### src/rtl/booth_multiplier.sv
// Sequential radix-2 Booth signed multiplier: one recoding step per clock, WIDTH steps per product.
// Optional BOOTH_DONE_EN adds a one-cycle `done` pulse coinciding with `busy` falling.
module booth_multiplier #(
    parameter int unsigned WIDTH = 8
) (
    input  logic                 clk,
    input  logic                 rst_n,
    input  logic                 start,
    input  logic [WIDTH-1:0]     A,
    input  logic [WIDTH-1:0]     B,
    output logic [2*WIDTH-1:0]   AB,
    output logic                 busy
`ifdef BOOTH_DONE_EN
    ,
    output logic                 done
`endif
);

    localparam int unsigned CW = $clog2(WIDTH + 1);

    typedef enum logic {IDLE, RUN} state_t;

    state_t           state;
    logic [WIDTH:0]   m;
    logic [WIDTH:0]   acc;
    logic [WIDTH-1:0] q;
    logic             q_1;
    logic [CW-1:0]    cnt;

    logic [WIDTH:0]   sum;
    logic [WIDTH:0]   nacc;
    logic [WIDTH-1:0] nq;
    logic             nq_1;

    // One Booth step: add/subtract M on {Q[0],Q_1}, then arithmetic shift {ACC,Q,Q_1} right.
    always_comb begin
        sum = acc;
        case ({q[0], q_1})
            2'b01:   sum = acc + m;
            2'b10:   sum = acc - m;
            default: sum = acc;
        endcase
        nacc = {sum[WIDTH], sum[WIDTH:1]};
        nq   = {sum[0], q[WIDTH-1:1]};
        nq_1 = q[0];
    end

    always_ff @(posedge clk) begin
        if (!rst_n) begin
            state <= IDLE;
            m     <= '0;
            acc   <= '0;
            q     <= '0;
            q_1   <= 1'b0;
            cnt   <= '0;
            AB    <= '0;
            busy  <= 1'b0;
`ifdef BOOTH_DONE_EN
            done  <= 1'b0;
`endif
        end else begin
`ifdef BOOTH_DONE_EN
            done <= 1'b0;
`endif
            case (state)
                IDLE: begin
                    if (start) begin
                        m     <= {A[WIDTH-1], A};
                        acc   <= '0;
                        q     <= B;
                        q_1   <= 1'b0;
                        cnt   <= CW'(WIDTH);
                        busy  <= 1'b1;
                        state <= RUN;
                    end
                end
                RUN: begin
                    acc <= nacc;
                    q   <= nq;
                    q_1 <= nq_1;
                    cnt <= cnt - CW'(1);
                    // Last step: product is the low 2*WIDTH bits of the shifted {ACC,Q}.
                    if (cnt == CW'(1)) begin
                        AB    <= {nacc[WIDTH-1:0], nq};
                        busy  <= 1'b0;
                        state <= IDLE;
`ifdef BOOTH_DONE_EN
                        done  <= 1'b1;
`endif
                    end
                end
            endcase
        end
    end

endmodule

### config.mk
export PLATFORM = ihp-sg13g2
export DESIGN_NAME = booth_multiplier
export DESIGN_NICKNAME = d
export VERILOG_FILES = /design/src/rtl/booth_multiplier.sv
export SDC_FILE = /design/constraint.sdc
export NUM_CORES = 1
export LEC_CHECK = 0
export BUFFER_PORTS_ARGS = -buffer_cell sg13g2_buf_2
export CORE_MARGIN = 25
export CORE_UTILIZATION = 55
export DETAILED_ROUTE_END_ITERATION = 10
export HOLD_SLACK_MARGIN = 0.12
export PLACE_DENSITY_LB_ADDON = 0.12
export SKIP_CTS_REPAIR_TIMING = 1
export SLEW_MARGIN = 20
export SYNTH_ARGS = -nofsm -noshare
export SYNTH_HDL_FRONTEND = slang
export SYNTH_SLANG_ARGS = --single-unit
### constraint.sdc
create_clock -name clk -period 2.55 [get_ports clk]
set_input_delay 0.51 -clock clk [delete_from_list [all_inputs] [get_ports clk]]
set_output_delay 0.51 -clock clk [all_outputs]
set_load 0.02 [all_outputs]
==> reports/summary.md, run 1 <==
### Run status
• outcome: finished clean

### Critical path
• type of destination of the critical path: flip-flop
• slack of the worst reg-to-reg path: 0.27 ns
• number of buffers and inverters on the critical path: 2
• count of cells along the worst register-to-register path: 11
• end of the worst register-to-register path: AB[13]
• series of cell instances along the critical path: buf_1 -> inv_4 -> o21ai_1 -> nand3_1 -> a21o_1 -> a221oi_1 -> o21ai_1 -> a21o_1 -> a221oi_1 -> mux2_1 -> nor4_1
• crit-path leading delay family: compound AO/OA/AOI/OAI gates
• highest fanout seen on the critical path: 8
• worst setup path category: reg -> reg
• launch point of the worst reg-to-reg path: m[0]
• data required time at the worst endpoint: 2.65 ns
• kind of launch point of the worst setup path: flip-flop
• worst setup path startpoint: m[0]
• delay of the slowest cell on the worst path: 0.33 ns
• CP Data Arrival Time: 2.37 ns
• Critical-path top delay cell: sg13g2_a221oi_1

### Route
• initial DRC count: 178
• antenna-violating nets left: 0
• DRC violation count after routing: 0
• number of search-and-repair iterations in the first detailed-routing pass: 4
• detailed-route wire length: 10,400 um
• Via density: 5.96
• count of vias placed by the detailed router: 2,845
• final routed wire length divided by cell count: 21.8 um

### Placed design
• number of I/O port buffers: 35
• placed cell areas: 6130 um^2
• post-placement cell count: 467
• DPL Wire Length: 8190 um
• final RePlAce weighted congestion: 0.481

### STA
• Tightest Pin Transition: 0.381 ns
• Finish-stage setup viols: 0
• maximum operating frequency: 439 MHz
• setup_tns: 0 ns
• worst relative slew slack: 0.848
• final worst path period share: 0.893
• unrepaired setup endpoints after global routing: no
• total count of hold-check failures in the final report: 0
• number of max-slew violations in the final report: 0
• Layout Skew: 0.00596 ns
• number of max-fanout violations in the final report: 0
• clock period minus worst slack: 2.28 ns

### Cells and area
• Core Util, Final: 0.671
• number of fill cells: 473
• Area Growth Syn to Fin: 14.7%
• number of antenna cells inserted: 0
• nets@finish: 497
• Non-Filler Instances: 477
• share of cells above drive strength 1: 0.0964
• Finished Cell Area: 6270 um^2

### Clock network
• Sink Count: 47
• maximum level of the CTS H-tree: 3
• clock-pin slew of the registers on the worst-case setup and hold paths: 0.05 ns
• clock tree from TritonCTS: built
• number of clock buffers inserted by TritonCTS: 9
• maximum number of buffers from clock root to sink: 2
• clock latency on the worst-skew pair: 0.23 ns
• clock root cell: sg13g2_buf_4

### Hold path
• hold path cells: 2
• worst min-delay path startpoint: AB[8]
• Hold Crit Class: reg -> reg
• Hold EP: AB[8]

### Global route
• total global-route track usage: 0.0658
• routing layer with the top usage in global route: Metal2
• initial antenna violation count: 0
• final global-route overflow total: 0
• Metal3 GRT Util: 0.101
• wire length of the first global-routing pass: 16,900 um
• Metal4 usage: 0.000208
• vias in the first global route: 2,783
• Metal2 global-route usage: 0.170
• pin count of the biggest net entering global routing: 9

### Floorplanning
• number of tapcells: 0
• DIE AREA: 22,400 um^2
• chip width: 150 um
• number of top-level pins: 36
• Core ar.: 9340 um^2
• standard-cell rows: 25
• starting density of the core: 0.585
• die boundary height: 150 um

### Power and ir drop
• static leakage power: 0.220 uW
• Worst VDD drop: 1.99 mV
• Internal Dissipation: 1290 uW
• power share of the combinational group: 0.183
• power share of the clock group: 0.176
• Net Sw Frac: 0.218
• total net switching power: 361 uW
• share of total power in sequential cells: 0.642
• P per Cell Area: 264 nW/um^2
• Total Power Consumption: 1660 uW

### Yosys
• unique cell type count in the Yosys netlist: 31
• mean instance size in the synthesized netlist: 14.3 um^2
• number of cells produced by synthesis: 381
• number of synthesized register bits: 47
• cell with the most instances after synthesis: sg13g2_dfrbpq_1
• top cell type by total area after synthesis: sg13g2_dfrbpq_1
• number of warnings reported in the yosys synthesis log: 1
• cell area after synthesis: 5460 um^2
• primary flip-flop cell chosen by synthesis mapping: sg13g2_dfrbpq_1
• area share of the leading cell type in the synthesized netlist: 0.421
• top post-synthesis cells by count: 47 x sg13g2_dfrbpq_1, 43 x sg13g2_a21oi_1, 43 x sg13g2_nand2_1, 43 x sg13g2_nor2_1, 26 x sg13g2_o21ai_1
• main area contributors after synthesis: sg13g2_dfrbpq_1 42%, sg13g2_a21oi_1 7.1%, sg13g2_nand2_1 5.7%, sg13g2_nor2_1 5.7%, sg13g2_mux2_1 5.0%
• Seq/Total Area, Yosys: 0.421

### Run
• number of max-cap violations: 0

[metrics by stage]
step,setup slack [ns],hold slack (ns)
2_1_floorplan,0.732,0.283
3_3_place_gp,0.471,0.289
3_5_place_dp,0.351,0.290
4_1_cts,0.341,0.304
5_1_grt,0.123,0.320
6_report,0.274,0.301
[registers in the layout (all words and copies together) (netlist names)]
name   flops
AB        16
acc        8
busy       1
cnt        4
m          8
q          8
q_1        1
state      1
[cells by family (layout without fill, tap and decap cells)]
group	count (synthesis)	after routing	synth area share
other cells	1	47	0.00133
compound gates	82	82	0.145
xor+xnor	13	13	0.0345
flops	47	47	0.421
simple gates	190	190	0.304
mux	15	15	0.0498
buf+inv	33	83	0.0442
[tightest hold or removal path, cell delays in order (launching register included)]
cell and delay (ns):
sg13g2_dfrbpq_1 0.18, sg13g2_nand2_1 0.03, sg13g2_a21oi_1 0.05
[how the worst max path moves through the flow]
stage / endpoint / slack (ns) / cells after the start
3_3_place_gp: AB[13] / 0.47 / 11
3_5_place_dp: AB[13] / 0.35 / 11
4_1_cts: AB[13] / 0.34 / 11
5_1_grt: AB[13] / 0.12 / 11
6_report: AB[13] / 0.27 / 11
2_1_floorplan: AB[13] / 0.73 / 11
[layout by cell type (no fill, tap or decap), drive strengths merged, types with 3 or more instances in the layout]
master   n
a21oi   43
nor4     3
tiehi   47
and3     4
nor3    25
dfrbpq  47
nand2   43
xnor2   11
or2      7
nor2b   11
o21ai   26
a22oi    4
mux2    15
a21o     5
inv     13
a221oi   4
buf     70
nor2    43
or4      6
nand4    3
nand3b   3
nand2b  17
nand3   12
and2     9
[layer usage]
layer	wire (um)	vias up
Metal1	-	1493
Metal5	0	-
Metal3	4360	91
Metal4	323	0
Metal2	5720	1261
[power by group through the flow]
stage / logic, uW / registers (uW) / clock network (uW)
floorplan: 229 / 1070 / 0
global placement: 286 / 1070 / 0
detailed placement: 296 / 1080 / 0
CTS: 297 / 1060 / 302
global route: 335 / 1070 / 330
finish: 302 / 1060 / 291
[cell type report]
type | count | area, um^2 | area share
multi-input combinational | 300 | 2910 | 0.465
sequential | 47 | 2300 | 0.367
timing repair buffer | 61 | 506 | 0.0808
tie | 47 | 341 | 0.0544
clock buffer | 9 | 131 | 0.0208
inverter | 12 | 70.8 | 0.0113
clock inverter | 1 | 5.44 | 0.000868
(Power assumes the default switching activity.)
==> inputs of run 2 (changes only) <==
==> constraint.sdc (replaced) <==
create_clock -name clk -period 2.3 [get_ports clk]
set_input_delay 0.46 -clock clk [delete_from_list [all_inputs] [get_ports clk]]
set_output_delay 0.46 -clock clk [all_outputs]
set_load 0.02 [all_outputs]
==> reports/summary.md, run 2 (synthesis results as in run 1) <==
### Cells and area
• Area Growth Syn to Fin: 15.4%
• share of cells above drive strength 1: 0.0954
• top library cells by usage in the layout, fill and taps aside: 47 x sg13g2_dfrbpq_1, 47 x sg13g2_tiehi, 43 x sg13g2_nand2_1, 43 x sg13g2_a21oi_1, 43 x sg13g2_nor2_1
• nets@finish: 502
• register with the highest flop count: AB
• max reg flops: 16
• number of antenna cells inserted: 0
• Core Util, Final: 0.675

### Global route
• pin count of the biggest net entering global routing: 9
• wire length of the first global-routing pass: 16,900 um
• vias in the first global route: 2,758
• final global-route overflow total: 0
• total global-route track usage: 0.0664
• initial antenna violation count: 0

### Floorplanning
• DIE AREA: 22,400 um^2
• number of top-level pins: 36
• die boundary height: 150 um
• number of tapcells: 0
• chip width: 150 um
• Core ar.: 9340 um^2
• starting density of the core: 0.585
• standard-cell rows: 25

### STA
• setup_tns: 0 ns
• clock period minus worst slack: 2.10 ns
• number of max-fanout violations in the final report: 0
• final worst path period share: 0.914
• unrepaired setup endpoints after global routing: no
• worst relative slew slack: 0.874
• worst hold slack: 0.300 ns
• maximum operating frequency: 476 MHz
• number of max-slew violations in the final report: 0
• total count of hold-check failures in the final report: 0
• Tightest Pin Transition: 0.316 ns
• crit path setup slack, layout: 0.198 ns
• Layout Skew: 0.00754 ns
• Finish-stage setup viols: 0

### Power and ir drop
• total net switching power: 394 uW
• power share of the clock group: 0.174
• Net Sw Frac: 0.215
• static leakage power: 0.215 uW
• Internal Dissipation: 1440 uW
• share of total power in sequential cells: 0.643
• Worst VDD drop: 3.41 mV
• P per Cell Area: 291 nW/um^2
• power share of the combinational group: 0.183

### Critical path
• Critical-path top delay cell: sg13g2_a221oi_1
• type of destination of the critical path: flip-flop
• number of buffers and inverters on the critical path: 0
• series of cell instances along the critical path: nand2b_2 -> nand2_1 -> nand3_1 -> a21o_1 -> a221oi_1 -> o21ai_1 -> a21o_1 -> a221oi_1 -> mux2_1 -> nor4_1
• kind of launch point of the worst setup path: flip-flop
• worst setup path category: reg -> reg
• highest fanout seen on the critical path: 6
• data required time at the worst endpoint: 2.39 ns
• delay of the slowest cell on the worst path: 0.29 ns
• crit-path leading delay family: compound AO/OA/AOI/OAI gates
• CP Data Arrival Time: 2.20 ns

### Run status
• outcome: finished clean

### Route
• initial DRC count: 203
• DRC violation count after routing: 0
• detailed-route wire length: 10,400 um
• Via density: 5.89
• routed length on Metal2: 5830 um
• antenna-violating nets left: 0
• Metal4 wirelength from detailed routing: 343 um
• count of vias placed by the detailed router: 2,838
• final routed wire length divided by cell count: 21.6 um
• total length of routed Metal3 wires: 4230 um
• number of search-and-repair iterations in the first detailed-routing pass: 4

### Placed design
• DP Worst Slack: 0.200 ns
• DPL Wire Length: 8210 um
• final RePlAce weighted congestion: 0.487
• number of I/O port buffers: 35

### Clock network
• number of clock buffers inserted by TritonCTS: 9
• maximum number of buffers from clock root to sink: 2
• maximum level of the CTS H-tree: 3
• clock latency on the worst-skew pair: 0.23 ns
• clock root cell: sg13g2_buf_4
• clock-pin slew of the registers on the worst-case setup and hold paths: 0.05 ns
• clock tree from TritonCTS: built
• Sink Count: 47

### Run
• number of max-cap violations: 0

### Hold path
• Hold Crit Class: reg -> reg

-- run 2: cell types whose count changed in the layout (fill, tap and decap cells not counted), sizes merged --
cell and delta:
buf +5
-- run 2: per-stage QoR --
step	area [um^2]	cells	total power, uW
finish	6310	482	1830
global placement	6150	469	1510
floorplan	5800	427	1440
CTS	6280	479	1840
detailed placement	6150	469	1520
global route	6310	482	1920
-- run 2: cell type report --
class                      instances  area [um^2]
clock buffer                       9          131
clock inverter                     1         5.44
fill                             480         3040
inverter                          12         70.8
multi-input combinational        300         2910
sequential                        47         2300
tie                               47          341
timing repair buffer              66          543
-- run 2: path summary, 6_finish.rpt --
check             start  endpoint  slack, ns  cells after the start
setup reg to reg   q[0]    AB[13]       0.20                     10
hold / removal    AB[4]     AB[4]       0.30                      2
setup / recovery   q[0]    AB[13]       0.20                     10
hold reg to reg   AB[4]     AB[4]       0.30                      2
-- run 2: power by group through the flow --
stage / Combinational [uW] / Clock [uW] / Sequential [uW]
global placement: 317 / 0 / 1190
floorplan: 254 / 0 / 1190
global route: 376 / 365 / 1180
detailed placement: 324 / 0 / 1190
CTS: 326 / 333 / 1180
finish: 336 / 319 / 1180
-- run 2: tightest hold or removal path, stage by stage, from the launching register on --
cell             delay (ns)
sg13g2_dfrbpq_1        0.18
sg13g2_nand2_1         0.03
sg13g2_a21oi_1         0.05
-- run 2: routing by layer --
metal,GRT usage,vias to the layer above,share of wire
Metal1,-,1501,-
Metal2,0.175,1256,0.56
Metal3,0.0985,81,0.41
Metal4,0.00146,0,0.033
Metal5,0,-,0
==> inputs of run 3 (changes only) <==
--- a/config.mk
+++ b/config.mk
@@ -6,8 +6,8 @@
 export NUM_CORES = 1
 export LEC_CHECK = 0
 export BUFFER_PORTS_ARGS = -buffer_cell sg13g2_buf_2
-export CORE_MARGIN = 25
-export CORE_UTILIZATION = 55
+export CORE_MARGIN = 20
+export CORE_UTILIZATION = 59
 export DETAILED_ROUTE_END_ITERATION = 10
 export HOLD_SLACK_MARGIN = 0.12
 export PLACE_DENSITY_LB_ADDON = 0.12
==> reports/summary.md, run 3 (synthesis results as in run 1) <==
### Cells and area
• multi-input combinational cell area: 2910 um^2
• max reg flops: 16
• number of fill cells: 443
• Register Area: 2300 um^2
• number of antenna cells inserted: 0
• register with the highest flop count: AB
• Non-Filler Instances: 478
• Area Growth Syn to Fin: 14.9%
• top library cells by usage in the layout, fill and taps aside: 47 x sg13g2_dfrbpq_1, 47 x sg13g2_tiehi, 43 x sg13g2_nand2_1, 43 x sg13g2_a21oi_1, 43 x sg13g2_nor2_1
• nets@finish: 498
• share of cells above drive strength 1: 0.0962

### Floorplanning
• chip width: 136 um
• number of top-level pins: 36
• DIE AREA: 18,600 um^2
• number of tapcells: 0
• Core ar.: 8710 um^2
• starting density of the core: 0.627
• standard-cell rows: 24
• die boundary height: 136 um

### Power and ir drop
• total net switching power: 396 uW
• static leakage power: 0.177 uW
• share of total power in sequential cells: 0.643
• P per Cell Area: 292 nW/um^2
• power share of the combinational group: 0.181
• power share of the clock group: 0.175
• Internal Dissipation: 1440 uW
• Worst VDD drop: 3.05 mV
• Net Sw Frac: 0.216

### Global route
• vias in the first global route: 2,711
• wire length of the first global-routing pass: 16,600 um
• initial antenna violation count: 0
• pin count of the biggest net entering global routing: 9
• total global-route track usage: 0.0790
• final global-route overflow total: 0

### STA
• total count of hold-check failures in the final report: 0
• clock period minus worst slack: 2.14 ns
• Finish-stage setup viols: 0
• worst relative slew slack: 0.841
• Layout Skew: 0.00526 ns
• number of max-fanout violations in the final report: 0
• number of max-slew violations in the final report: 0
• Tightest Pin Transition: 0.399 ns
• setup_tns: 0 ns
• unrepaired setup endpoints after global routing: no
• maximum operating frequency: 468 MHz
• final worst path period share: 0.929

### Placed design
• number of I/O port buffers: 35
• post-placement cell count: 468
• final RePlAce weighted congestion: 0.512
• DPL Wire Length: 7890 um

### Hold path
• Hold Crit Class: reg -> reg
• Hold EP: AB[0]
• worst min-delay path startpoint: AB[0]
• hold path cells: 2

### Route
• number of search-and-repair iterations in the first detailed-routing pass: 4
• Via density: 5.89
• detailed-route wire length: 10,000 um
• antenna-violating nets left: 0
• final routed wire length divided by cell count: 21.0 um
• initial DRC count: 226
• DRC violation count after routing: 0
• count of vias placed by the detailed router: 2,816

### Clock network
• maximum level of the CTS H-tree: 3
• clock latency on the worst-skew pair: 0.23 ns
• clock tree from TritonCTS: built
• maximum number of buffers from clock root to sink: 2
• clock-pin slew of the registers on the worst-case setup and hold paths: 0.05 ns
• clock root cell: sg13g2_buf_4
• number of clock buffers inserted by TritonCTS: 9
• Sink Count: 47

### Critical path
• slack of the worst reg-to-reg path: 0.16 ns
• launch point of the worst reg-to-reg path: m[0]
• end of the worst register-to-register path: AB[13]
• number of buffers and inverters on the critical path: 1
• CP Data Arrival Time: 2.23 ns
• delay of the slowest cell on the worst path: 0.35 ns
• kind of launch point of the worst setup path: flip-flop
• data required time at the worst endpoint: 2.40 ns
• worst setup path category: reg -> reg
• crit-path leading delay family: compound AO/OA/AOI/OAI gates
• type of destination of the critical path: flip-flop
• series of cell instances along the critical path: inv_4 -> o21ai_1 -> nand3_1 -> a21o_1 -> a221oi_1 -> o21ai_1 -> a21o_1 -> a221oi_1 -> mux2_1 -> nor4_1
• highest fanout seen on the critical path: 8
• count of cells along the worst register-to-register path: 10
• Critical-path top delay cell: sg13g2_a221oi_1

### Run status
• outcome: finished clean

### Run
• number of max-cap violations: 0

==> run 3: cell types whose count changed in the layout (fill, tap and decap cells not counted) <==
cell / change
sg13g2_buf_1: -4
==> run 3: stage by stage <==
stage               utilization  hold slack [ns]  setup WS [ns]  instance area (um^2)  power, uW
global placement          0.705            0.290          0.327                  6140       1510
floorplan                     -            0.283          0.482                  5800       1440
global route              0.721            0.319        0.00335                  6280       1910
finish                    0.721            0.299          0.163                  6280       1830
detailed placement        0.705            0.292          0.213                  6140       1520
CTS                       0.721            0.305          0.202                  6280       1840
==> run 3: layer usage <==
metal,vias to the layer above,routed length (um),global-route usage
Metal1,1497,-,-
Metal2,1239,5780,0.222
Metal3,78,3910,0.108
Metal4,2,336,0.000515
Metal5,-,0,0
==> run 3: cell type report <==
cell class | count | share of cell area
multi-input cells | 300 | 0.464
flip-flops and latches | 47 | 0.367
repair buffers | 62 | 0.0818
clock inverters | 1 | 0.000867
tie cells | 47 | 0.0544
inverters | 12 | 0.0113
clock buffers | 9 | 0.0208
==> run 3: how the worst max path moves through the flow <==
stage                     depth (start not counted)  slack, ns     end  startpoint
after global placement                           10       0.33  AB[13]        m[0]
after floorplan                                  11       0.48  AB[13]        m[0]
after CTS                                        10       0.20  AB[13]        m[0]
after detailed placement                         10       0.21  AB[13]        m[0]
after global routing                             11      0.003  AB[13]        q[0]
final                                            10       0.16  AB[13]        m[0]
==> run 3: worst min-delay path: cells and delay by family, from the launching register on <==
| kind | cells | cell delay [ns] |
|---|---|---|
| compound gates | 1 | 0.05 |
| flops | 1 | 0.18 |
| simple gates | 1 | 0.03 |
==> run 3: power groups by stage <==
| stage | Combinational [uW] | Clock, uW | Sequential, uW |
|---|---|---|---|
| after floorplan | 254 | 0 | 1190 |
| after global placement | 315 | 0 | 1190 |
| after detailed placement | 325 | 0 | 1190 |
| after CTS | 327 | 334 | 1180 |
| after global routing | 367 | 363 | 1180 |
| final | 332 | 321 | 1180 |
